<file path="config.mk">
export PLATFORM = ihp-sg13g2
export DESIGN_NAME = acq_frame_sequencer
export DESIGN_NICKNAME = d
export VERILOG_FILES = /design/src/rtl/acq_seq_pkg.sv /design/src/rtl/acq_frame_sequencer_timer.sv /design/src/rtl/acq_frame_sequencer.sv
export SDC_FILE = /design/constraint.sdc
export NUM_CORES = 1
export LEC_CHECK = 0
export ABC_AREA = 0
export CAP_MARGIN = 20
export CORE_ASPECT_RATIO = 1.4
export CORE_MARGIN = 18
export CORE_UTILIZATION = 55
export CTS_BUF_LIST = sg13g2_buf_2 sg13g2_buf_4 sg13g2_buf_8
export CTS_CLUSTER_SIZE = 8
export DETAILED_ROUTE_END_ITERATION = 12
export DONT_BUFFER_PORTS = 1
export PLACE_DENSITY = 0.85
export SKIP_LAST_GASP = 1
export SLEW_MARGIN = 20
export SYNTH_ARGS = -nofsm -noshare
export SYNTH_HDL_FRONTEND = slang
export SYNTH_SLANG_ARGS = --single-unit
</file>
<file path="constraint.sdc">
create_clock -name clk -period 1.2 [get_ports clk]
set_input_delay 0.06 -clock clk [delete_from_list [all_inputs] [get_ports clk]]
set_output_delay 0.06 -clock clk [all_outputs]
set_load 0.1 [all_outputs]
</file>
<file path="src/rtl/acq_seq_pkg.sv">
// acq_seq_pkg
//   Shared definitions for the acquisition frame sequencer: command-word
//   field positions, host opcodes and the sequencer state encoding.
package acq_seq_pkg;

  // Command word layout: opcode in the top nibble, argument below it.
  localparam int OPC_MSB = 15;
  localparam int OPC_LSB = 12;
  localparam int ARG_MSB = 11;
  localparam int ARG_LSB = 0;
  localparam int OPC_W   = OPC_MSB - OPC_LSB + 1;
  localparam int ARG_W   = ARG_MSB - ARG_LSB + 1;

  localparam logic [OPC_W-1:0] OP_NOOP         = 4'd0;
  localparam logic [OPC_W-1:0] OP_START        = 4'd1;
  localparam logic [OPC_W-1:0] OP_STOP         = 4'd2;
  localparam logic [OPC_W-1:0] OP_SET_INTERVAL = 4'd3;
  localparam logic [OPC_W-1:0] OP_SINGLE       = 4'd4;

  typedef enum logic [2:0] {
    IDLE    = 3'd0,
    REQ     = 3'd1,
    RELEASE = 3'd2,
    ARM     = 3'd3,
    ERROR   = 3'd4
  } seq_state_e;

endpackage

</file>
<file path="src/rtl/acq_frame_sequencer_timer.sv">
// seq_down_timer
//   Loadable down-counter that stops at zero and flags it.
//   clk_i      : clock
//   rst_n_i    : asynchronous active-low reset (counter clears to 0)
//   load_i     : load load_val_i this cycle (has priority over counting)
//   load_val_i : value to load
//   zero_o     : counter currently holds 0
module seq_down_timer #(
  parameter int W = 8
) (
  input  logic         clk_i,
  input  logic         rst_n_i,
  input  logic         load_i,
  input  logic [W-1:0] load_val_i,
  output logic         zero_o
);

  logic [W-1:0] cnt_q;

  always_ff @(posedge clk_i or negedge rst_n_i) begin
    if (!rst_n_i) begin
      cnt_q <= '0;
    end else if (load_i) begin
      cnt_q <= load_val_i;
    end else if (cnt_q != '0) begin
      cnt_q <= cnt_q - W'(1);
    end
  end

  assign zero_o = (cnt_q == '0);

endmodule

</file>
<file path="src/rtl/acq_frame_sequencer.sv">
// acq_frame_sequencer
//   Decodes host commands and paces frame readouts through the USB
//   controller's start_sending / xfer_done handshake, with a programmable
//   frame count, inter-frame interval and a per-transfer timeout.
//   clk           : system clock
//   reset         : asynchronous active-low reset
//   cmd_data      : host command word (opcode [15:12], argument [11:0])
//   cmd_valid     : one-cycle command strobe
//   xfer_done     : USB controller finished the frame upload
//   start_sending : frame request level (registered)
//   acq_trigger   : one-cycle pulse on each start_sending rise
//   busy          : sequencer active (not IDLE / ERROR)
//   frames_done   : frames completed since the last START / SINGLE
//   timeout_err   : sticky transfer-timeout flag
//   cmd_ignored   : one-cycle pulse when a command is rejected
//
// state   | meaning
// IDLE    | waiting for START / SINGLE
// REQ     | start_sending high, waiting for xfer_done (timeout armed)
// RELEASE | start_sending low, waiting for xfer_done to drop
// ARM     | inter-frame interval countdown
// ERROR   | transfer timed out; waiting for a new START / SINGLE
module acq_frame_sequencer
  import acq_seq_pkg::*;
#(
  parameter int CMD_W          = 16,
  parameter int COUNT_W        = 12,
  parameter int INTERVAL_SHIFT = 8,
  parameter int TIMEOUT_CYCLES = 1048576
) (
  input  logic               clk,
  input  logic               reset,
  input  logic [CMD_W-1:0]   cmd_data,
  input  logic               cmd_valid,
  input  logic               xfer_done,
  output logic               start_sending,
  output logic               acq_trigger,
  output logic               busy,
  output logic [COUNT_W-1:0] frames_done,
  output logic               timeout_err,
  output logic               cmd_ignored
);

  localparam int TMO_W = $clog2(TIMEOUT_CYCLES + 1);
  localparam int IVL_W = ARG_W + INTERVAL_SHIFT;

  seq_state_e         state_q, state_d;
  logic [COUNT_W-1:0] count_q, count_d;
  logic [COUNT_W-1:0] frames_q, frames_d;
  logic [ARG_W-1:0]   interval_q, interval_d;
  logic               stop_q, stop_d;
  logic               terr_q, terr_d;
  logic               ign_q, ign_d;
  logic               ss_q;
  logic               trig_q;

  logic [OPC_W-1:0]   opc;
  logic [ARG_W-1:0]   arg;
  logic               cmd_start;
  logic               cmd_stop;
  logic               tmo_load, tmo_zero;
  logic               ivl_load, ivl_zero;
  logic [IVL_W-1:0]   ivl_span;
  logic [IVL_W-1:0]   ivl_load_val;

  assign opc       = cmd_data[OPC_MSB:OPC_LSB];
  assign arg       = cmd_data[ARG_MSB:ARG_LSB];
  assign cmd_start = cmd_valid && ((opc == OP_START) || (opc == OP_SINGLE));
  assign cmd_stop  = cmd_valid && (opc == OP_STOP);

  // Both timers are loaded one below the span and the FSM leaves on zero,
  // so the dwell is exactly the span (and a zero interval still costs one
  // ARM cycle).
  assign tmo_load     = (state_d == REQ) && (state_q != REQ);
  assign ivl_load     = (state_d == ARM) && (state_q != ARM);
  assign ivl_span     = {interval_q, {INTERVAL_SHIFT{1'b0}}};
  assign ivl_load_val = (ivl_span == '0) ? '0 : ivl_span - IVL_W'(1);

  seq_down_timer #(.W(TMO_W)) u_tmo_timer (
    .clk_i      (clk),
    .rst_n_i    (reset),
    .load_i     (tmo_load),
    .load_val_i (TMO_W'(TIMEOUT_CYCLES - 1)),
    .zero_o     (tmo_zero)
  );

  seq_down_timer #(.W(IVL_W)) u_ivl_timer (
    .clk_i      (clk),
    .rst_n_i    (reset),
    .load_i     (ivl_load),
    .load_val_i (ivl_load_val),
    .zero_o     (ivl_zero)
  );

  always_comb begin
    state_d    = state_q;
    count_d    = count_q;
    frames_d   = frames_q;
    interval_d = interval_q;
    stop_d     = stop_q;
    terr_d     = terr_q;
    ign_d      = 1'b0;

    if (cmd_valid) begin
      case (opc)
        OP_NOOP, OP_START, OP_STOP, OP_SINGLE: ;
        OP_SET_INTERVAL: interval_d = arg;
        default:         ign_d = 1'b1;
      endcase
    end

    case (state_q)
      IDLE, ERROR: begin
        if (cmd_start) begin
          // A frame cannot be requested while the controller still holds
          // xfer_done from an earlier transfer.
          if (xfer_done) begin
            ign_d = 1'b1;
          end else begin
            state_d  = REQ;
            frames_d = '0;
            count_d  = (opc == OP_SINGLE) ? COUNT_W'(1) : COUNT_W'(arg);
            terr_d   = 1'b0;
            stop_d   = 1'b0;
          end
        end
      end
      REQ: begin
        if (cmd_start) ign_d = 1'b1;
        if (cmd_stop)  stop_d = 1'b1;
        if (xfer_done) begin
          state_d  = RELEASE;
          frames_d = frames_q + COUNT_W'(1);
        end else if (tmo_zero) begin
          state_d = ERROR;
          terr_d  = 1'b1;
          stop_d  = 1'b0;
        end
      end
      RELEASE: begin
        if (cmd_start) ign_d = 1'b1;
        if (cmd_stop)  stop_d = 1'b1;
        if (!xfer_done) begin
          if (stop_q || cmd_stop ||
              ((count_q != '0) && (frames_q == count_q))) begin
            state_d = IDLE;
            stop_d  = 1'b0;
          end else begin
            state_d = ARM;
          end
        end
      end
      ARM: begin
        if (cmd_start) ign_d = 1'b1;
        if (cmd_stop) begin
          state_d = IDLE;
          stop_d  = 1'b0;
        end else if (ivl_zero) begin
          state_d = REQ;
        end
      end
      default: state_d = IDLE;
    endcase
  end

  always_ff @(posedge clk or negedge reset) begin
    if (!reset) begin
      state_q    <= IDLE;
      count_q    <= '0;
      frames_q   <= '0;
      interval_q <= '0;
      stop_q     <= 1'b0;
      terr_q     <= 1'b0;
      ign_q      <= 1'b0;
      ss_q       <= 1'b0;
      trig_q     <= 1'b0;
    end else begin
      state_q    <= state_d;
      count_q    <= count_d;
      frames_q   <= frames_d;
      interval_q <= interval_d;
      stop_q     <= stop_d;
      terr_q     <= terr_d;
      ign_q      <= ign_d;
      ss_q       <= (state_d == REQ);
      trig_q     <= (state_d == REQ) && (state_q != REQ);
    end
  end

  assign start_sending = ss_q;
  assign acq_trigger   = trig_q;
  assign busy          = (state_q != IDLE) && (state_q != ERROR);
  assign frames_done   = frames_q;
  assign timeout_err   = terr_q;
  assign cmd_ignored   = ign_q;

endmodule
</file>
==> results.cfg, run 1 <==
[worst_hold_path]
hold_path_class = primary input to async pin

[timing]
hold-worst-slack_ns = -0.0730
finalCritPeriodShare_pct = 115
finClkSkew_ns = 0.00790
rsz0062_at_grt = yes
layout_setup_ws_ns = -0.183
setup_viol = 47
maxSlewHeadroom_pct = 80.6
worst_pin_slew_ns = 0.487
min_period_ns = 1.38
drv_fanout = 3
setup_tns_ns = -4.33
fmax_mhz = 723
maxSlewViolCount = 0
finalHoldViolCount = 60

[power_and_ir_drop]
power.switching_mw = 2.89
p_comb_share_pct = 27.0
vdd_drop_max_mv = 8.23
p_per_area_nw_per_um2 = 1040
p_int_mw = 7.30
p_total_mw = 10.2
p_clk_share_pct = 18.7
swShare_pct = 28.4
pwr-share-seq_pct = 54.4
p_leak_nw = 359

[yosys]
synth_flop_cell = dfrbpq_1
yosysSeqAreaShare_pct = 51.5
post-synth-top-count-cell = dfrbpq_1
syn_avg_cell_area_sq_um = 17.5
netlist.area_leader.share_pct = 51.5
synth_area_sq_um = 8080
synthTopCellsByCount = dfrbpq_1, o21ai_1, nor2_1
netlist_instances = 463
ys_seq_elements = 85
netlist-cell-type-count = 35
synth_nets = 483
synth_top_area_cell = dfrbpq_1
yosys_warnings = 1
yosys-top-cells-area = dfrbpq_1, o21ai_1, xor2_1

[clock_network]
clock-sinks = 85
cts_buffers = 17
clk_latency_ns = 0.23
root_buffer = buf_8
cts_tree = done
clk_path_buf_depth = 2
path_clk_slew_ns = 0.03
cts_max_level = 4

[floorplan]
coreArea_sq_um = 14200
start_util_pct = 56.8
ios = 37
taps = 0
die-area_sq_um = 24800
dieHeight_um = 179
die_w_um = 138
rows = 37

[global_route]
grt_first_pass_wirelength_um = 25100
first_global_vias = 3782
grt_start_max_net_pins = 86
overflow = 0
grt_use_total_pct = 9.02
antenna_found_initial = 0

[detailed_routing]
first_pass_iters = 5
drtIter0Drc = 367
vias_per_cell = 6.94
drc = 0
final_antenna_net_count = 0
wire_per_inst_um = 30.0
vias = 4208
drt-total-wl_um = 18200

[setup_path]
cp_max_fo = 8
cp_cell_sequence = xor2_1, nor4_2, nand4_1, o21ai_1, buf_4, buf_1, buf_8, and4_1
worstSetupStartpointType = flop
critPathKind = flop to flop
arrival_ns = 1.49
cp_slowest_cell = dfrbpq_1
cpLargestDelayFamily = simple AND/OR/NAND/NOR gates
worstPathBufferInverterCount = 3
critPathMaxStageDelay_ns = 0.20
required_ns = 1.31
end_kind = flop

[outcome]
violations = hold timing, fanout limit, setup timing
outcome = finished with violations

[placement]
io_buffers = 0
hpwl_um = 10500
dp_cells = 541
placed_cell_area_sq_um = 8700
place_congestion = 0.507

[cells_and_area]
final_cells = 606
drive_gt1_share_pct = 18.6
fin_area_sq_um = 9830
num-nets-final = 613
antenna_cells = 0
areaGrowthSynthToFinish_pct = 21.6

[run]
cap_violations = 0
## final timing paths
path / endpoint / slack (ns) / startpoint / cells past startpoint
worst max-delay path: start_sending / -0.18 / count_q[1] / 8
worst min-delay path: frames_done[0] / -0.07 / reset / 0
worst max register to register: start_sending / -0.18 / count_q[1] / 8
worst min register to register: stop_q / 0.30 / stop_q / 2
max in group asynchronous: u_ivl_timer.cnt_q[2] / 0.48 / reset / 1
min in group clk: state_q[2] / 0.01 / xfer_done / 3
## final cells by class
class,instances,area [sq um]
Fill cell,574,4400
Sequential cell,85,4200
Multi-Input combinational cell,328,3660
Timing Repair Buffer,136,1330
Clock buffer,21,437
Inverter,25,147
Clock inverter,11,59.9
## kinds of logic after synthesis
family                 share of synthesized area, %
AO/OA/AOI/OAI                                  8.71
XOR/XNOR                                       8.08
buffers and inverters                          5.19
flip-flops                                     51.5
multiplexers                                   4.04
AND/OR/NAND/NOR                                22.5
## cells in the final DEF (no fill, tap or decap), types with 10 or more instances in the layout
cell type      count
xor2_1            27
nor2_1            35
dfrbpq_1          66
buf_8             25
dlygate4sd3_1     15
nor2b_1           12
nor3_1            14
buf_1             85
nand3_1           33
inv_1             34
buf_2             28
mux2_1            18
a21oi_1           10
o21ai_1           49
dfrbpq_2          19
xnor2_1           18
nand2b_1          11
## power by group through the flow
stage | Sequential, mW | Clock [mW] | Combinational, mW
global route | 5.60 | 2.02 | 2.95
global placement | 5.47 | 0 | 2.19
finish | 5.54 | 1.90 | 2.75
detailed placement | 5.50 | 0 | 2.32
floorplan | 5.71 | 0 | 1.49
CTS | 5.48 | 1.87 | 2.46
## per-layer routing
| metal | global-route usage (%) | wire length (um) |
|---|---|---|
| Metal3 | 10.5 | 6100 |
| Metal2 | 27.8 | 9930 |
| Metal5 | 0 | 0 |
| Metal4 | 0.386 | 2120 |
## stage by stage
stage	worst slack (ns)	util [%]
finish	-0.183	69.1
global route	-0.233	69.1
CTS	-0.0937	67.2
detailed placement	-0.108	61.1
global placement	-0.0455	61.1
floorplan	-0.104	-
## sequential cells by signal, summed over array words and instances (netlist names)
signal	cells
acq_trigger	1
cmd_ignored	1
count_q	12
frames_done	12
interval_q	12
start_sending	1
state_q	3
stop_q	1
timeout_err	1
u_ivl_timer.cnt_q	20
u_tmo_timer.cnt_q	21
## repair_timing
item | CTS | global route
resized for setup | 18 | 28
setup buffers | 5 | 13
cloned | 0 | 0
endpoints found under the setup margin | 49 | 56
hold buffers | 13 | 2
hold endpoints to repair | 83 | 16
pin swaps | 12 | 23
Power figures use the tool's default switching activity.
==> run 2, diff against run 1 <==
--- a/config.mk
+++ b/config.mk
@@ -19,4 +19,5 @@
 export SLEW_MARGIN = 20
 export SYNTH_ARGS = -nofsm -noshare
 export SYNTH_HDL_FRONTEND = slang
+export SYNTH_HIERARCHICAL = 1
 export SYNTH_SLANG_ARGS = --single-unit
==> run 2 against run 1 <==
The flow finishes with violations (fanout limit, setup timing); setup slack lost 0.25 ns; non-clock buffer count grew 78; flip-flop and latch count unchanged; critical path depth up 3; sequential share of layout area decreased by 7.8 points; design area increased by 23%; clock power increased by 4%; critical endpoint is now u_tmo_timer/cnt_q[9].
==> results.cfg, run 2 <==
[floorplan]
coreArea_sq_um = 15100
taps = 0
start_util_pct = 57.0
rows = 38
dieHeight_um = 184
die_w_um = 142
die-area_sq_um = 26100
ios = 37

[cells_and_area]
multi_input_area_sq_um = 4400
areaGrowthSynthToFinish_pct = 40.0
layout_common_cells = buf_1, dfrbpq_1, o21ai_1
regArea_sq_um = 4210
drive_gt1_share_pct = 23.6
reg_top3 = u_tmo_timer/cnt_q (21), u_ivl_timer/cnt_q (20)
fin_area_sq_um = 12100
num-nets-final = 766
largest_reg_flops = 21
largest_register = u_tmo_timer/cnt_q
antenna_cells = 0
final_common_cell = buf_1
nFillCells = 472

[clock_network]
clk_latency_ns = 0.24
root_buffer = buf_8
path_clk_slew_ns = 0.04
cts_tree = done
cts_buffers = 17
cts_max_level = 4
clk_path_buf_depth = 2
clock-sinks = 85

[detailed_routing]
first_pass_iters = 5
final_antenna_net_count = 0
wire_per_inst_um = 34.5
vias = 5588
vias_per_cell = 7.36
drt-total-wl_um = 26200
drc = 0
drtIter0Drc = 726

[global_route]
grt_use_total_pct = 12.0
antenna_found_initial = 0
grt_start_max_net_pins = 86
overflow = 0
grt_first_pass_wirelength_um = 34300
first_global_vias = 4768

[yosys]
synth_area_sq_um = 8610
netlist.area_leader.share_pct = 48.3
yosys_warnings = 5
syn_avg_cell_area_sq_um = 16.8
synthTopCellsByCount = dfrbpq_1, o21ai_1, nor2_1, nor3_1, nand2_1
netlist_instances = 513
yosys-top-cells-area = dfrbpq_1, o21ai_1, mux2_1
post-synth-top-count-cell = dfrbpq_1
synth_top_area_cell = dfrbpq_1
synth_flop_cell = dfrbpq_1
ys_seq_elements = 85
netlist-cell-type-count = 35
yosysSeqAreaShare_pct = 48.3

[placement]
io_buffers = 0
place_congestion = 0.503
hpwl_um = 13200
placed_cell_area_sq_um = 9910
post-place-ws_ns = -0.268

[timing]
maxSlewViolCount = 0
finClkSkew_ns = 0.00996
finalHoldViolCount = 0
worst_pin_slew_ns = 0.490
setup_viol = 56
finalCritPeriodShare_pct = 136
min_period_ns = 1.63
layout_setup_ws_ns = -0.429
drv_fanout = 3
rsz0062_at_grt = yes
maxSlewHeadroom_pct = 80.5
fmax_mhz = 614

[outcome]
outcome = finished with violations
violations = fanout limit, setup timing

[setup_path]
r2r-start = u_ivl_timer/cnt_q[3]
critPathKind = flop to flop
r2r_setup_slack_ns = -0.43
worstSetupStartpointType = flop
end_kind = flop
cp_slowest_cell = dfrbpq_2
rr_endpoint = u_tmo_timer/cnt_q[9]
critPathMaxStageDelay_ns = 0.21
cp_max_fo = 6
cp_cell_sequence = nor4_2, nand3b_1, nor3_2, nor2_2, a21oi_2, and2_2, buf_8, inv_8, buf_2, nand2_2, o21ai_1
arrival_ns = 1.72
reg2reg_depth = 11
required_ns = 1.29
startpoint = u_ivl_timer/cnt_q[3]

[power_and_ir_drop]
p_leak_nw = 320
p_total_mw = 13.4
vdd_drop_max_mv = 10.5
p_per_area_nw_per_um2 = 1110

[run]
cap_violations = 0

[worst_hold_path]
hold_path_class = primary input to async pin
## run 2: how the worst max path moves through the flow
stage                                 end  slack (ns)  cells past startpoint
finish               u_tmo_timer/cnt_q[9]       -0.43                     11
global route         u_tmo_timer/cnt_q[9]       -0.49                     11
CTS                                stop_q       -0.17                     10
detailed placement                 stop_q       -0.27                     10
global placement                   stop_q       -0.24                     10
floorplan           u_tmo_timer/cnt_q[18]       -0.34                     12
## run 2: critical path, delay by kind of cell (launching register included)
kind | cells | cell delay, ns
simple gates | 6 | 0.85
compound gates | 2 | 0.20
buf+inv | 3 | 0.22
flops | 1 | 0.21
## run 2: final cells by class
type	instances	share of cell area, %
Inverter	26	1.35
Tie cell	21	1.26
Sequential cell	85	34.9
Multi-Input combinational cell	381	36.5
Clock inverter	11	0.496
Clock buffer	21	3.63
Timing Repair Buffer	214	21.9
## run 2: report_power, final
group          internal [mW]  switching [mW]
registers               5.42           0.677
logic                   2.45            2.85
clock network           1.12           0.848
total                   9.00            4.37
## run 2: timing repair
item	CTS	global route
hold buffers	15	2
pin swaps	29	27
resized for setup	79	58
endpoints found under the setup margin	68	69
setup buffers	26	28
cloned	0	0
hold endpoints to repair	90	46
## run 2: routing by layer
layer   up-vias  routed length, um  GRT usage [%]
Metal1     2348                  -              -
Metal2     2643              12900           34.3
Metal3      592               8660           13.8
Metal4        5               4650           2.43
Metal5        -                 24              0
## run 2: cells by family after synthesis
group                  share of synthesized area, %
AO/OA/AOI/OAI                                  12.9
multiplexers                                   5.06
XOR/XNOR                                       6.40
AND/OR/NAND/NOR                                22.7
buffers and inverters                          4.42
flip-flops                                     48.3
other                                         0.169
## run 2: metrics by stage
stage / cells / TNS (ns) / hold WS [ns] / utilization, %
final: 759 / -14.32 / 0.0434 / 79.9
after global routing: 759 / -18.86 / 0.0208 / 79.9
after CTS: 741 / -5.57 / -0.0611 / 75.5
after detailed placement: 669 / -9.63 / 0.160 / 65.6
after global placement: 669 / -6.84 / 0.151 / 65.6
after floorplan: 532 / -11.44 / 0.145 / -
==> run 3, diff against run 2 <==
--- a/config.mk
+++ b/config.mk
@@ -7,14 +7,16 @@
 export LEC_CHECK = 0
 export ABC_AREA = 0
 export CAP_MARGIN = 20
+export CELL_PAD_IN_SITES_DETAIL_PLACEMENT = 0
+export CELL_PAD_IN_SITES_GLOBAL_PLACEMENT = 1
 export CORE_ASPECT_RATIO = 1.4
 export CORE_MARGIN = 18
-export CORE_UTILIZATION = 55
+export CORE_UTILIZATION = 47
 export CTS_BUF_LIST = sg13g2_buf_2 sg13g2_buf_4 sg13g2_buf_8
 export CTS_CLUSTER_SIZE = 8
 export DETAILED_ROUTE_END_ITERATION = 12
 export DONT_BUFFER_PORTS = 1
-export PLACE_DENSITY = 0.85
+export PLACE_DENSITY = 0.88
 export SKIP_LAST_GASP = 1
 export SLEW_MARGIN = 20
 export SYNTH_ARGS = -nofsm -noshare
==> run 3 against run 2 <==
The run still ends with fanout limit, setup timing unresolved; non-clock buffer count is 3 higher; setup slack better by 0.24 ns; wire length is 29% lower; critical path depth is 1 lower; clock power is 4% lower; maximum frequency is 18% higher; global-route usage is 3.5 points lower; power is 6.5% lower; first-iteration DRC count is 63% lower.
==> results.cfg, run 3 (synthesis gave the netlist of run 2 again) <==
[global_route]
grt_first_pass_wirelength_um = 28500
first_global_vias = 4444
grt_start_max_net_pins = 36
antenna_found_initial = 0
grt_use_total_pct = 8.49
overflow = 0

[placement]
placed_cell_area_sq_um = 9990
hpwl_um = 12200
place_congestion = 0.509
io_buffers = 0

[setup_path]
arrival_ns = 1.48
r2r_setup_slack_ns = -0.19
end_kind = flop
cp_max_fo = 7
worstSetupStartpointType = flop
critPathKind = flop to flop
required_ns = 1.30

[power_and_ir_drop]
p_leak_nw = 485
pwr-share-seq_pct = 47.8
p_comb_share_pct = 37.0
vdd_drop_max_mv = 11.1
p_total_mw = 12.5
power.switching_mw = 3.66
p_clk_share_pct = 15.2
p_per_area_nw_per_um2 = 1060
p_int_mw = 8.84
swShare_pct = 29.3

[timing]
worst_pin_slew_ns = 0.491
rsz0062_at_grt = yes
setup_tns_ns = -5.61
setup_viol = 55
maxSlewViolCount = 0
drv_fanout = 1
finalHoldViolCount = 0
fmax_mhz = 722
layout_setup_ws_ns = -0.185
finClkSkew_ns = 0.00542
finalCritPeriodShare_pct = 115
min_period_ns = 1.39
maxSlewHeadroom_pct = 80.4

[outcome]
violations = fanout limit, setup timing
outcome = finished with violations

[detailed_routing]
vias_per_cell = 6.07
drt-total-wl_um = 18600
first_pass_iters = 6
vias = 4622
drtIter0Drc = 266
drc = 0
final_antenna_net_count = 0
wire_per_inst_um = 24.5

[clock_network]
cts_buffers = 17
root_buffer = buf_8
cts_tree = done
clock-sinks = 85
clk_path_buf_depth = 2
cts_max_level = 4
clk_latency_ns = 0.23
path_clk_slew_ns = 0.03

[floorplan]
die_w_um = 150
ios = 37
dieHeight_um = 196
start_util_pct = 47.7
coreArea_sq_um = 18100
rows = 42
die-area_sq_um = 29500
taps = 0

[cells_and_area]
final_common_cell = buf_1
areaGrowthSynthToFinish_pct = 37.2
fin_area_sq_um = 11800
layout_common_cells = buf_1, dfrbpq_1, o21ai_1
num-nets-final = 769
largest_reg_flops = 21
drive_gt1_share_pct = 19.7
antenna_cells = 0
reg_top3 = u_tmo_timer/cnt_q (21), u_ivl_timer/cnt_q (20)
largest_register = u_tmo_timer/cnt_q

[worst_hold_path]
hold_path_class = primary input to flop

[run]
cap_violations = 0
==> run 3: cell type report <==
class	instances	area, sq um
sequential	85	4200
clock buffer	21	437
fill	864	6250
inverter	26	161
timing repair buffer	217	2450
multi-input combinational	381	4350
clock inverter	11	59.9
tie	21	152
==> run 3: timing repair <==
action	CTS	global route
endpoints found under the hold margin	62	0
setup buffers	18	17
hold buffers	18	0
pin swaps	38	24
endpoints found under the setup margin	66	61
gates resized for setup	82	21
==> run 3: worst paths after layout <==
path                                       from                     to  depth (start not counted)
max in group asynchronous                 reset          interval_q[9]                          3
min                                cmd_data[15]            cmd_ignored                          2
min in group asynchronous                 reset  u_tmo_timer/cnt_q[16]                          1
max                        u_ivl_timer/cnt_q[3]  u_tmo_timer/cnt_q[18]                         10
min reg2reg                         timeout_err            timeout_err                          2
max reg2reg                u_ivl_timer/cnt_q[3]  u_tmo_timer/cnt_q[18]                         10
==> run 3: layer usage <==
metal / wire [um] / global-route usage, %
Metal5: 0 / 0
Metal2: 11100 / 23.6
Metal3: 6730 / 11.4
Metal4: 816 / 0.0904
==> run 3: worst max-delay path: stages, from the launching register on <==
cell	delay, ns
dfrbpq_1	0.20
nor4_2	0.17
nand3b_1	0.15
nor3_2	0.14
nor2_2	0.07
a21oi_2	0.07
and2_2	0.13
buf_8	0.10
inv_8	0.04
buf_1	0.07
a221oi_1	0.12
==> run 3: power by group through the flow <==
stage | clock (mW) | sequential (mW) | combinational [mW]
floorplan | 0 | 6.29 | 2.20
global placement | 0 | 5.93 | 3.55
detailed placement | 0 | 5.95 | 3.68
CTS | 1.92 | 5.98 | 4.31
global route | 2.03 | 6.08 | 5.00
finish | 1.90 | 5.98 | 4.62
==> run 3: metrics by stage <==
step | utilization, % | worst slack (ns) | hold slack, ns | std cells
final | 65.4 | -0.185 | 0.0416 | 762
after CTS | 63.7 | -0.193 | 0.0464 | 736
after global routing | 65.4 | -0.261 | 0.0398 | 762
after global placement | 55.3 | -0.251 | 0.168 | 670
after detailed placement | 55.3 | -0.264 | 0.172 | 670
after floorplan | - | -0.345 | 0.145 | 532
